## src/rtl/popcount19_gen_pkg.sv

```systemverilog
// Shared constants, FSM state type and weight-class helpers
// for the popcount19 per-weight stimulus generator.
package popcount19_gen_pkg;

    localparam int N  = 19;
    localparam int WW = 5;
    localparam int IW = 17;

    typedef enum logic {
        IDLE = 1'b0,
        RUN  = 1'b1
    } state_t;

    // Smallest N-bit vector of weight w: ones packed at the bottom
    function automatic logic [N-1:0] first_vec(input logic [WW-1:0] w);
        logic [N-1:0] v;
        v = '0;
        for (int i = 0; i < N; i++)
            v[i] = (i < int'(w));
        return v;
    endfunction

    // Largest N-bit vector of weight w: ones packed at the top
    function automatic logic [N-1:0] last_vec(input logic [WW-1:0] w);
        logic [N-1:0] v;
        v = '0;
        for (int i = 0; i < N; i++)
            v[i] = (i >= N - int'(w));
        return v;
    endfunction

endpackage

```

## src/rtl/popcount19_comb_next.sv

```systemverilog
// Gosper successor: next larger N-bit vector with the same weight.
// Only meaningful when the input is not already the top of its class.
module popcount19_comb_next
    import popcount19_gen_pkg::*;
(
    input  logic [N-1:0] i_x,
    output logic [N-1:0] o_next
);

    logic [N:0]    w_xe;
    logic [N:0]    w_c;
    logic [N:0]    w_r;
    logic [N:0]    w_rx;
    logic [N-1:0]  w_t;
    logic [WW-1:0] w_ctz;

    assign w_xe = {1'b0, i_x};
    assign w_c  = w_xe & (-w_xe);
    assign w_r  = w_xe + w_c;
    assign w_rx = w_r ^ w_xe;
    assign w_t  = N'(w_rx >> 2);

    // Priority encoder: index of the lowest set bit
    always_comb begin
        w_ctz = '0;
        for (int i = N - 1; i >= 0; i--)
            if (i_x[i])
                w_ctz = WW'(i);
    end

    assign o_next = N'(w_r) | (w_t >> w_ctz);

endmodule

```

## src/rtl/popcount19_weight_gen.sv

```systemverilog
// Emits every 19-bit vector of a requested weight, ascending,
// one per accepted beat, with valid/ready backpressure and abort.
module popcount19_weight_gen
    import popcount19_gen_pkg::*;
(
    input  logic          clk,
    input  logic          rst,
    input  logic          cmd_valid,
    output logic          cmd_ready,
    input  logic [WW-1:0] cmd_weight,
    output logic          cmd_err,
    output logic          out_valid,
    input  logic          out_ready,
    output logic [N-1:0]  out_vec,
    output logic [WW-1:0] out_weight,
    output logic [IW-1:0] out_index,
    output logic          out_last,
    input  logic          abort
);

    state_t        r_state;
    state_t        w_state_nxt;
    logic [N-1:0]  r_vec;
    logic [WW-1:0] r_weight;
    logic [IW-1:0] r_index;
    logic          r_err;
    logic [N-1:0]  w_next;
    logic          w_cmd_hs;
    logic          w_cmd_ok;
    logic          w_beat;
    logic          w_last;

    popcount19_comb_next u_next (
        .i_x    (r_vec),
        .o_next (w_next)
    );

    // abort wins over a command presented in the same cycle
    assign w_cmd_hs = cmd_valid && (r_state == IDLE) && !abort;
    assign w_cmd_ok = w_cmd_hs && (cmd_weight <= WW'(N));
    assign w_beat   = (r_state == RUN) && out_ready;
    assign w_last   = (r_state == RUN) && (r_vec == last_vec(r_weight));

    always_ff @(posedge clk or posedge rst) begin
        if (rst)
            r_state <= IDLE;
        else
            r_state <= w_state_nxt;
    end

    always_comb begin
        w_state_nxt = r_state;
        unique case (r_state)
            IDLE: if (w_cmd_ok) w_state_nxt = RUN;
            RUN:  if (abort || (w_beat && w_last)) w_state_nxt = IDLE;
            default: w_state_nxt = IDLE;
        endcase
    end

    always_ff @(posedge clk or posedge rst) begin
        if (rst) begin
            r_vec    <= '0;
            r_weight <= '0;
            r_index  <= '0;
            r_err    <= 1'b0;
        end else begin
            r_err <= w_cmd_hs && !w_cmd_ok;
            if (w_cmd_ok) begin
                r_vec    <= first_vec(cmd_weight);
                r_weight <= cmd_weight;
                r_index  <= '0;
            end else if (w_beat && !w_last && !abort) begin
                r_vec    <= w_next;
                r_index  <= r_index + IW'(1);
            end
        end
    end

    assign cmd_ready  = (r_state == IDLE);
    assign cmd_err    = r_err;
    assign out_valid  = (r_state == RUN);
    assign out_vec    = r_vec;
    assign out_weight = r_weight;
    assign out_index  = r_index;
    assign out_last   = w_last;

endmodule

```

## config.mk

```make
export PLATFORM = ihp-sg13g2
export DESIGN_NAME = popcount19_weight_gen
export DESIGN_NICKNAME = d
export VERILOG_FILES = /design/src/rtl/popcount19_gen_pkg.sv /design/src/rtl/popcount19_comb_next.sv /design/src/rtl/popcount19_weight_gen.sv
export SDC_FILE = /design/constraint.sdc
export NUM_CORES = 1
export LEC_CHECK = 0
export BUFFER_PORTS_ARGS = -buffer_cell sg13g2_buf_2
export CAP_MARGIN = 20
export CORE_UTILIZATION = 40
export CTS_CLUSTER_SIZE = 5
export DETAILED_ROUTE_END_ITERATION = 16
export PLACE_DENSITY = 0.66
export REMOVE_ABC_BUFFERS = 1
export SLEW_MARGIN = 20
export SYNTH_ARGS = -nofsm -noshare
export SYNTH_HDL_FRONTEND = slang
export SYNTH_SLANG_ARGS = --single-unit
```

## constraint.sdc

```tcl
create_clock -name clk -period 2.4 [get_ports clk]
set_input_delay 0.24 -clock clk [delete_from_list [all_inputs] [get_ports clk]]
set_output_delay 0.24 -clock clk [all_outputs]
set_load 0.005 [all_outputs]
```

==> results.py, run 1 <==
metrics = {
    "clock_tree": {
        "clkTransAtPathRegs_ps": 30,
        "clockRootBuffer": "buf_8",
        "cts_num_sinks": 43,
        "clk_latency_ps": 170,
        "cts_tree": "built",
        "htree_levels": 3,
        "cts_buffer_depth": 2,
        "cts_buffers": 9,
    },
    "logic_synthesis": {
        "syn_inst": 725,
        "synth_simple_gate_area_frac": 0.3523,
        "seq_area_frac_synth": 0.2402,
        "synth_mux_area_frac": 0.05048,
        "synth_xor_area_frac": 0.03972,
        "synth_compound_area_frac": 0.2221,
        "syn_area_um2": 8771,
        "synth_seq_cells": 43,
        "yosysUniqueCellTypes": 35,
        "synth_warnings": 1,
        "synthFlopType": "dfrbpq_1",
        "synth_comb_area_leader": "simple AND/OR/NAND/NOR gates",
        "synth.avg_cell_area_um2": 12.10,
    },
    "power": {
        "vdd_drop_max_uv": 7549,
        "p_comb_frac": 0.494,
        "p_per_area_nw_per_um2": 377.4,
        "seqPwrFrac": 0.370,
        "power_leakage_nw": 757.2,
        "p_sw_mw": 1.471,
        "swShare": 0.4094,
        "clkPwrFrac": 0.135,
        "intPower_mw": 2.121,
    },
    "setup_path": {
        "critPathMaxStageDelay_ps": 350,
        "r2r_cells": 10,
        "arrival_ps": 2240,
        "r2r-start": "out_vec[3]",
        "critPathBufInv": 1,
        "startpoint_type": "flop",
        "critPathMaxFanout": 7,
        "path_common_cell": "a221oi_1",
        "critPathCaptureType": "flop",
        "slowest_stage": "or4_1",
        "required_ps": 2400,
        "path_cells": "or4_1, buf_1, nor3_2, nand4_1, and2_1, a22oi_1, nand3_1, nand2_2, a221oi_1, a221oi_1",
        "crit_family": "simple AND/OR/NAND/NOR gates",
        "reg2reg_slack_ps": 160,
        "critical_path_class": "flop to flop",
        "r2r_end": "out_vec[4]",
    },
    "final_layout": {
        "multi_input_area_um2": 5866,
        "register_area_um2": 2107,
        "diodes": 0,
        "fillerInstances": 1365,
        "syn2layout_area_growth_pct": 8.523,
        "final_nets": 813,
        "fin_area_um2": 9518,
        "drive_gt1_frac": 0.1017,
    },
    "min_path": {
        "min_from": "cmd_weight[4]",
        "hold_path.class": "input port to flop",
        "min_path_cells": 3,
        "hold_end": "cmd_err",
    },
    "drt": {
        "drt_pass1_iterations": 5,
        "wl_um": 24540,
        "drtIter0Drc": 592,
        "drc_errors": 0,
        "wl_per_cell_um": 30.45,
        "via_per_inst": 7.254,
        "drtAntennaViolNets": 0,
        "vias": 5847,
    },
    "floorplan": {
        "start_util": 0.4144,
        "core_um2": 21170,
        "tap_cells": 0,
        "core.rowCount": 38,
        "die_w_um": 183.1,
        "die_y_um": 183.1,
        "io_pins": 55,
        "die_area_um2": 33520,
    },
    "grt": {
        "antenna_found_initial": 0,
        "grt_pass1_wl_um": 37420,
        "grt_pass1_vias": 5547,
        "gr-usage-all-layers": 0.09598,
        "grt_max_degree": 9,
        "grt-ovfl-total": 0,
    },
    "sta": {
        "setup_ws_ps": 160.4,
        "hold_violations": 0,
        "drv_fanout": 0,
        "rsz0062_at_grt": "true",
        "finalClockSkew_ps": 5.533,
        "slew_viol_final": 0,
        "worst_pin_slew_ps": 548.9,
        "setup_viol": 0,
        "period_minus_slack_ps": 2240,
        "timing.fmax_mhz": 446.5,
        "fin_crit_sh": 0.9332,
        "fin_setup_tns_ps": 0,
        "relSlewSlack": 0.7811,
    },
    "placed_design": {
        "hpwl_um": 20050,
        "place_area_um2": 9243,
        "gp_congestion": 0.5731,
        "port-buffer-count": 54,
        "post-place-ws_ps": 174.3,
    },
    "run": {
        "max_cap_violations": 0,
    },
    "run_status": {
        "outcome": "completed",
    },
}
tightest hold or removal path: stages:
cell and delay, ps:
buf_2 80, o21ai_1 70, nor2_1 40
worst max-delay path by stage:
| stage | from | end | cells past startpoint |
|---|---|---|---|
| 6_report | out_vec[3] | out_vec[4] | 10 |
| 5_1_grt | out_vec[1] | out_vec[4] | 11 |
| 4_1_cts | out_vec[0] | out_vec[4] | 10 |
| 2_1_floorplan | out_vec[2] | out_vec[9] | 8 |
| 3_5_place_dp | out_weight[3] | out_vec[8] | 13 |
| 3_3_place_gp | out_vec[0] | out_vec[4] | 10 |
cell families after synthesis:
kind of cell / after synthesis
flops: 43
compound gates: 182
buf+inv: 105
mux: 20
xor+xnor: 24
simple gates: 351
state kept, by name (all words and copies together) (netlist names):
signal and flops:
cmd_err 1, out_index 17, out_valid 1, out_vec 19
out_weight 5
stage by stage:
step           hold WS, ps  total power [mW]  std cells  utilization
2_1_floorplan        323.4             2.344        651            -
3_3_place_gp         331.9             3.045        792       0.4367
3_5_place_dp         333.0             3.058        792       0.4367
4_1_cts              287.7             3.545        806       0.4480
5_1_grt              296.6             3.816        806       0.4497
6_report             295.3             3.592        806       0.4497
cell type report:
class / instances / share of cell area
Timing Repair Buffer: 141 / 0.1195
Inverter: 31 / 0.01773
Sequential cell: 43 / 0.2213
Multi-Input combinational cell: 577 / 0.6163
Clock inverter: 5 / 0.002859
Clock buffer: 9 / 0.02230
cell usage after synthesis (14+ instances only):
master | n | area, µm²
nor2_1 | 95 | 689.5
nand4_1 | 15 | 163.3
a22oi_1 | 17 | 184.4
nor4_1 | 16 | 174.2
buf_1 | 49 | 355.6
a221oi_1 | 34 | 493.5
mux2_1 | 16 | 290.3
a21o_1 | 18 | 228.6
dfrbpq_1 | 43 | 2107
a21oi_1 | 50 | 453.6
nand3_1 | 37 | 335.7
nor3_1 | 31 | 281.2
xnor2_1 | 14 | 203.2
o21ai_1 | 60 | 544.3
inv_1 | 31 | 168.7
nand2_1 | 57 | 413.7
and2_1 | 25 | 226.8
or2_1 | 19 | 172.4
nand2b_1 | 15 | 136.1
routing by layer:
metal | GRT usage | vias to the layer above | wire, µm
Metal1 | - | 2748 | -
Metal2 | 0.2277 | 2754 | 11080
Metal3 | 0.1599 | 327 | 11550
Metal5 | 0 | - | 154
Metal4 | 0.003616 | 18 | 1757
timing repair:
action,CTS,global route
setup buffers,0,0
hold buffers,0,0
endpoints found under the setup margin,0,4
resized for setup,0,5
placed cells by master (no fill, tap or decap), types with 2 or more instances in the layout:
cell / netlist / final
dfrbpq_1: 43 / 43
buf_1: 49 / 81
or4_1: 10 / 10
a21oi_1: 50 / 49
nor2_1: 95 / 95
a21oi_2: 3 / 4
buf_8: 2 / 9
nand2b_1: 15 / 15
xnor2_1: 14 / 14
or3_1: 6 / 6
nor2b_1: 13 / 13
mux4_1: 4 / 4
mux2_1: 16 / 16
nor4_1: 16 / 14
nand2_1: 57 / 57
nand3_1: 37 / 37
and3_1: 4 / 4
inv_1: 31 / 36
and4_1: 2 / 2
nor3_2: 2 / 3
or2_1: 19 / 19
o21ai_1: 60 / 60
a221oi_1: 34 / 34
nor4_2: 0 / 2
nor3_1: 31 / 30
and2_1: 25 / 24
xor2_1: 10 / 10
a21o_1: 18 / 18
nand4_1: 15 / 15
buf_2: 13 / 59
and2_2: 1 / 2
a22oi_1: 17 / 17
power groups by stage:
stage | clock (mW) | sequential [mW] | combinational [mW]
detailed placement | 0 | 1.33 | 1.72
finish | 0.486 | 1.33 | 1.78
CTS | 0.489 | 1.33 | 1.73
global route | 0.521 | 1.35 | 1.94
global placement | 0 | 1.33 | 1.71
floorplan | 0 | 1.38 | 0.964
Power figures use the tool's default switching activity.
==> inputs of run 2 (changes only) <==
--- a/config.mk
+++ b/config.mk
@@ -8,4 +8,5 @@
 export BUFFER_PORTS_ARGS = -buffer_cell sg13g2_buf_2
-export CAP_MARGIN = 20
+export CAP_MARGIN = 5
 export CORE_UTILIZATION = 40
+export CTS_CLUSTER_DIAMETER = 40
 export CTS_CLUSTER_SIZE = 5
==> constraint.sdc (replaced) <==
create_clock -name clk -period 2.4 [get_ports clk]
set_input_delay 0.36 -clock clk [delete_from_list [all_inputs] [get_ports clk]]
set_output_delay 0.36 -clock clk [all_outputs]
set_load 0.005 [all_outputs]
==> run 2 against run 1 <==
  * Count of clock-buffer cells in the layout is the same
  * Cell count unchanged
  * Clock power down 2%
  * Cell area is essentially flat
  * Critical path depth up 1
  * Sequential power is essentially flat
  * Register-to-register slack barely moved
  * Sequential cell count is the same
  * Global-route usage about the same
  * Die area is the same
  * Worst hold slack better by 49 ps
  * Routed wire length increased by 0.22%
==> results.py, run 2 (same netlist as run 1, synthesis figures left out) <==
metrics = {
    "clock_tree": {
        "clkTransAtPathRegs_ps": 30,
        "cts_buffer_depth": 2,
        "hold_buffers": 0,
        "cts_num_sinks": 43,
        "clk_latency_ps": 170,
        "cts_tree": "built",
        "cts_buffers": 9,
        "post-cts-setup-buffer-count": 0,
        "htree_levels": 3,
        "clockRootBuffer": "buf_8",
    },
    "sta": {
        "slew_viol_final": 0,
        "fin_crit_sh": 0.9385,
        "finalClockSkew_ps": 4.750,
        "period_minus_slack_ps": 2252,
        "fin_setup_tns_ps": 0,
        "relSlewSlack": 0.7647,
        "hold_violations": 0,
        "rsz0062_at_grt": "false",
        "timing.fmax_mhz": 444.0,
        "drv_fanout": 0,
        "worst_pin_slew_ps": 590.1,
        "setup_viol": 0,
    },
    "drt": {
        "drc_errors": 0,
        "via_per_inst": 7.156,
        "drt_pass1_iterations": 5,
        "drtAntennaViolNets": 0,
        "vias": 5768,
        "drtIter0Drc": 577,
        "wl_per_cell_um": 30.52,
        "wl_um": 24600,
    },
    "power": {
        "p_sw_mw": 1.465,
        "power_leakage_nw": 757.1,
        "swShare": 0.4083,
        "p_per_area_nw_per_um2": 377.3,
        "seqPwrFrac": 0.372,
        "vdd_drop_max_uv": 8807,
        "intPower_mw": 2.122,
        "p_comb_frac": 0.495,
        "clkPwrFrac": 0.133,
    },
    "grt": {
        "use_metal2": 0.2352,
        "use_metal3": 0.1579,
        "gr-usage-all-layers": 0.09639,
        "busiest_layer": "Metal2",
        "grt_pass1_vias": 5443,
        "grt_max_degree": 9,
        "grt-ovfl-total": 0,
        "grt_pass1_wl_um": 37210,
        "use_metal4": 0.0005357,
        "antenna_found_initial": 0,
    },
    "placed_design": {
        "hpwl_um": 20020,
        "gp_congestion": 0.5643,
        "port-buffer-count": 54,
    },
    "setup_path": {
        "critical_path_class": "flop to flop",
        "critPathMaxStageDelay_ps": 360,
        "crit_family": "simple AND/OR/NAND/NOR gates",
        "critPathMaxFanout": 7,
        "startpoint_type": "flop",
        "required_ps": 2430,
        "slowest_stage": "or4_1",
        "arrival_ps": 2280,
        "path_cells": "or4_1, buf_1, nor3_2, nand4_1, buf_1, nor2_1, o21ai_1, and3_1, a22oi_1, a221oi_1, a221oi_1",
        "critPathBufInv": 2,
        "critPathCaptureType": "flop",
    },
    "floorplan": {
        "core_um2": 21170,
        "die_area_um2": 33520,
        "die_y_um": 183.1,
        "tap_cells": 0,
        "start_util": 0.4144,
        "core.rowCount": 38,
        "die_w_um": 183.1,
        "io_pins": 55,
    },
    "run_status": {
        "outcome": "completed",
    },
    "run": {
        "max_cap_violations": 0,
    },
    "final_layout": {
        "fillerInstances": 1359,
        "final_util": 0.4493,
        "largest_reg_flops": 19,
        "final_nets": 813,
        "diodes": 0,
        "final_cell_mix": "94 x nor2_1, 80 x buf_1, 60 x o21ai_1, 60 x buf_2, 57 x nand2_1",
        "syn2layout_area_growth_pct": 8.440,
        "drive_gt1_frac": 0.1017,
        "final_common_cell": "nor2_1",
    },
    "min_path": {
        "hold_path.class": "flop to flop",
    },
}
## run 2: changes by cell type in the layout (fill, tap and decap cells not counted)
| cell | before | now |
|---|---|---|
| and2_1 | 24 | 25 |
| and2_2 | 2 | 1 |
| buf_1 | 81 | 80 |
| buf_2 | 59 | 60 |
| nor2_1 | 95 | 94 |
| nor2_2 | 1 | 2 |
| nor4_1 | 14 | 15 |
| nor4_2 | 2 | 1 |
## run 2: repair_timing
action / CTS / global route
resized for setup: 0 / 4
setup endpoints to repair: 0 / 9
hold endpoints to repair: 0 / 0
## run 2: cell type report
type / instances / area [µm²] / share of cell area
Multi-Input combinational cell: 577 / 5857 / 0.6158
Sequential cell: 43 / 2107 / 0.2215
Timing Repair Buffer: 141 / 1139 / 0.1198
Clock buffer: 9 / 212.3 / 0.02232
Inverter: 31 / 168.7 / 0.01774
Clock inverter: 5 / 27.22 / 0.002862
## run 2: power by group through the flow
stage          Sequential, mW  Clock [mW]  Combinational, mW
5_1_grt                  1.36       0.510               1.94
3_5_place_dp             1.34           0               1.72
3_3_place_gp             1.34           0               1.70
6_report                 1.33       0.478               1.78
4_1_cts                  1.33       0.481               1.73
2_1_floorplan            1.38           0              0.964
## run 2: path summary, 6_finish.rpt
check,start,end,slack (ps),cells after the start
setup / recovery,out_vec[0],out_vec[2],150,11
hold / removal,out_index[8],out_index[8],340,2
setup reg to reg,out_vec[0],out_vec[2],150,11
hold reg to reg,out_index[8],out_index[8],340,2
max in group asynchronous,rst,out_vec[3],1300,4
min in group asynchronous,rst,out_vec[15],500,2
## run 2: metal layers
layer   share of wire  wire (µm)
Metal2           0.46      11310
Metal3           0.47      11540
Metal4          0.067       1636
Metal5         0.0046        113
## run 2: per-stage QoR
stage	hold WS [ps]	worst slack, ps	instance area, µm²	power [mW]	std cells
floorplan	323.4	-198.6	8105	2.344	651
global placement	331.0	228.3	9244	3.044	792
detailed placement	339.2	181.3	9244	3.064	792
CTS	348.0	191.1	9484	3.545	806
global route	362.0	16.96	9511	3.812	806
finish	344.2	147.7	9511	3.588	806
## run 2: worst reg2reg max path, delay by kind of cell (launching register included)
kind | cells | stage delay [ps]
and+or+nand+nor | 5 | 1020
AOI/OAI and AO/OA | 4 | 520
buffers and inverters | 2 | 310
DFF | 1 | 250
==> inputs of run 3 (changes only) <==
==> constraint.sdc (replaced) <==
create_clock -name clk -period 2.4 [get_ports clk]
set_input_delay 0.48 -clock clk [delete_from_list [all_inputs] [get_ports clk]]
set_output_delay 0.48 -clock clk [all_outputs]
set_load 0.005 [all_outputs]
==> run 3 against run 2 <==
  * Register-to-register slack better by 30 ps
  * Sequential cell count is the same
  * Worst hold slack worse by 1.8 ps
  * Clock skew decreased by 1.7 ps
  * Die area is the same
  * Clock power down 1%
  * Utilization is 0.15 points lower
  * Cell area decreased by 0.32%
==> results.py, run 3 (same netlist as run 1, synthesis figures left out) <==
metrics = {
    "setup_path": {
        "setup.worst_path.start": "out_weight[1]",
        "path_cells": "buf_1, o21ai_1, a221oi_1, mux2_1, nand4_1, nor4_1, a21oi_2, buf_4, buf_1, o21ai_1, a221oi_1, a21o_1",
        "r2r-start": "out_weight[1]",
        "arrival_ps": 2280,
        "r2r_end": "out_vec[8]",
        "slowest_stage": "nor4_1",
        "critPathCaptureType": "flop",
        "r2r_cells": 12,
        "critPathMaxStageDelay_ps": 270,
        "reg2reg_slack_ps": 180,
        "crit_family": "compound AO/OA/AOI/OAI gates",
        "startpoint_type": "flop",
        "critPathBufInv": 3,
        "required_ps": 2460,
        "critPathMaxFanout": 8,
        "critical_path_class": "flop to flop",
    },
    "grt": {
        "grt_max_degree": 9,
        "gr-usage-all-layers": 0.09519,
        "grt_pass1_wl_um": 37090,
        "antenna_found_initial": 0,
        "grt-ovfl-total": 0,
        "grt_pass1_vias": 5478,
    },
    "final_layout": {
        "fin_area_um2": 9480,
        "fillerInstances": 1378,
        "final_common_cell": "nor2_1",
        "drive_gt1_frac": 0.09317,
        "largest_reg_flops": 19,
        "final_nets": 812,
        "final_cell_mix": "95 x nor2_1, 83 x buf_1, 60 x o21ai_1",
        "diodes": 0,
        "final_util": 0.4479,
        "register_area_um2": 2107,
        "multi_input_area_um2": 5841,
        "syn2layout_area_growth_pct": 8.089,
    },
    "power": {
        "clkPwrFrac": 0.132,
        "seqPwrFrac": 0.373,
        "p_per_area_nw_per_um2": 375.8,
        "power_leakage_nw": 756.1,
        "swShare": 0.4055,
        "p_sw_mw": 1.445,
        "vdd_drop_max_uv": 7131,
        "p_comb_frac": 0.495,
        "intPower_mw": 2.117,
        "p_total_mw": 3.563,
    },
    "drt": {
        "drt_pass1_iterations": 5,
        "vias": 5743,
        "wl_um": 23870,
        "wl_per_cell_um": 29.65,
        "drtAntennaViolNets": 0,
        "drtIter0Drc": 531,
        "metal3_length_um": 11390,
        "metal4_wirelength_um": 1492,
        "wl_metal2_um": 10930,
        "drc_errors": 0,
        "via_per_inst": 7.134,
    },
    "clock_tree": {
        "cts_tree": "built",
        "clockRootBuffer": "buf_8",
        "htree_levels": 3,
        "cts_buffers": 9,
        "clkTransAtPathRegs_ps": 30,
        "clk_latency_ps": 180,
        "cts_num_sinks": 43,
        "cts_buffer_depth": 2,
    },
    "sta": {
        "finalClockSkew_ps": 3.002,
        "slew_viol_final": 0,
        "timing.fmax_mhz": 450.3,
        "rsz0062_at_grt": "false",
        "worst_pin_slew_ps": 579.5,
        "setup_viol": 0,
        "hold_violations": 0,
        "drv_fanout": 0,
        "relSlewSlack": 0.7689,
        "fin_crit_sh": 0.9254,
        "period_minus_slack_ps": 2221,
    },
    "min_path": {
        "min_path_cells": 2,
        "hold_end": "out_index[0]",
        "min_from": "out_index[0]",
        "hold_path.class": "flop to flop",
    },
    "floorplan": {
        "io_pins": 55,
        "start_util": 0.4144,
        "die_area_um2": 33520,
        "die_w_um": 183.1,
        "core_um2": 21170,
        "core.rowCount": 38,
        "tap_cells": 0,
        "die_y_um": 183.1,
    },
    "placed_design": {
        "hpwl_um": 19780,
        "place_area_um2": 9230,
        "gp_congestion": 0.5411,
        "port-buffer-count": 54,
    },
    "run": {
        "max_cap_violations": 0,
    },
    "run_status": {
        "outcome": "completed",
    },
}
==> run 3: worst min-delay path, cell delays in order, from the launching register on <==
cell and delay, ps:
dfrbpq_1 200, xnor2_1 80, nor2_1 30
==> run 3: worst max path at each step <==
stage | endpoint | slack, ps | cells past startpoint
floorplan | out_vec[9] | -200 | 8
global route | out_vec[4] | 30 | 10
CTS | out_last | 150 | 9
global placement | out_vec[8] | 250 | 12
detailed placement | out_vec[8] | 200 | 12
finish | out_vec[8] | 180 | 12
==> run 3: power by group through the flow <==
stage                     clock network [mW]  logic, mW  registers (mW)
after detailed placement                   0       1.71            1.33
after floorplan                            0      0.964            1.38
after CTS                              0.477       1.72            1.33
final                                  0.472       1.76            1.33
after global placement                     0       1.70            1.33
after global routing                   0.509       1.94            1.35
==> run 3: area by class of cell <==
type | instances | share of cell area
clock buffers | 9 | 0.02239
clock inverters | 5 | 0.002871
inverters | 31 | 0.01780
multi-input cells | 577 | 0.6161
flip-flops and latches | 43 | 0.2222
repair buffers | 140 | 0.1187
==> run 3: stage by stage <==
| stage | hold slack (ps) | std cells | setup slack [ps] | setup TNS [ps] |
|---|---|---|---|---|
| after detailed placement | 336.4 | 791 | 203.0 | 0 |
| after global routing | 362.9 | 805 | 29.32 | 0 |
| after floorplan | 323.4 | 651 | -198.6 | -978.8 |
| after global placement | 331.6 | 791 | 251.8 | 0 |
| after CTS | 347.7 | 805 | 150.4 | 0 |
| final | 342.4 | 805 | 179.0 | 0 |
==> run 3: layer usage <==
metal | track usage | up-vias | part of all wire
Metal5 | 0.0001053 | - | 0.0023
Metal2 | 0.2305 | 2703 | 0.46
Metal3 | 0.1558 | 277 | 0.48
Metal4 | 0.002277 | 9 | 0.063
Metal1 | - | 2754 | -
==> run 3: repair_timing <==
| action | in CTS | in global routing |
|---|---|---|
| resized for setup | 0 | 1 |
| setup buffers | 0 | 0 |
| endpoints found under the setup margin | 0 | 1 |
| hold buffers | 0 | 0 |
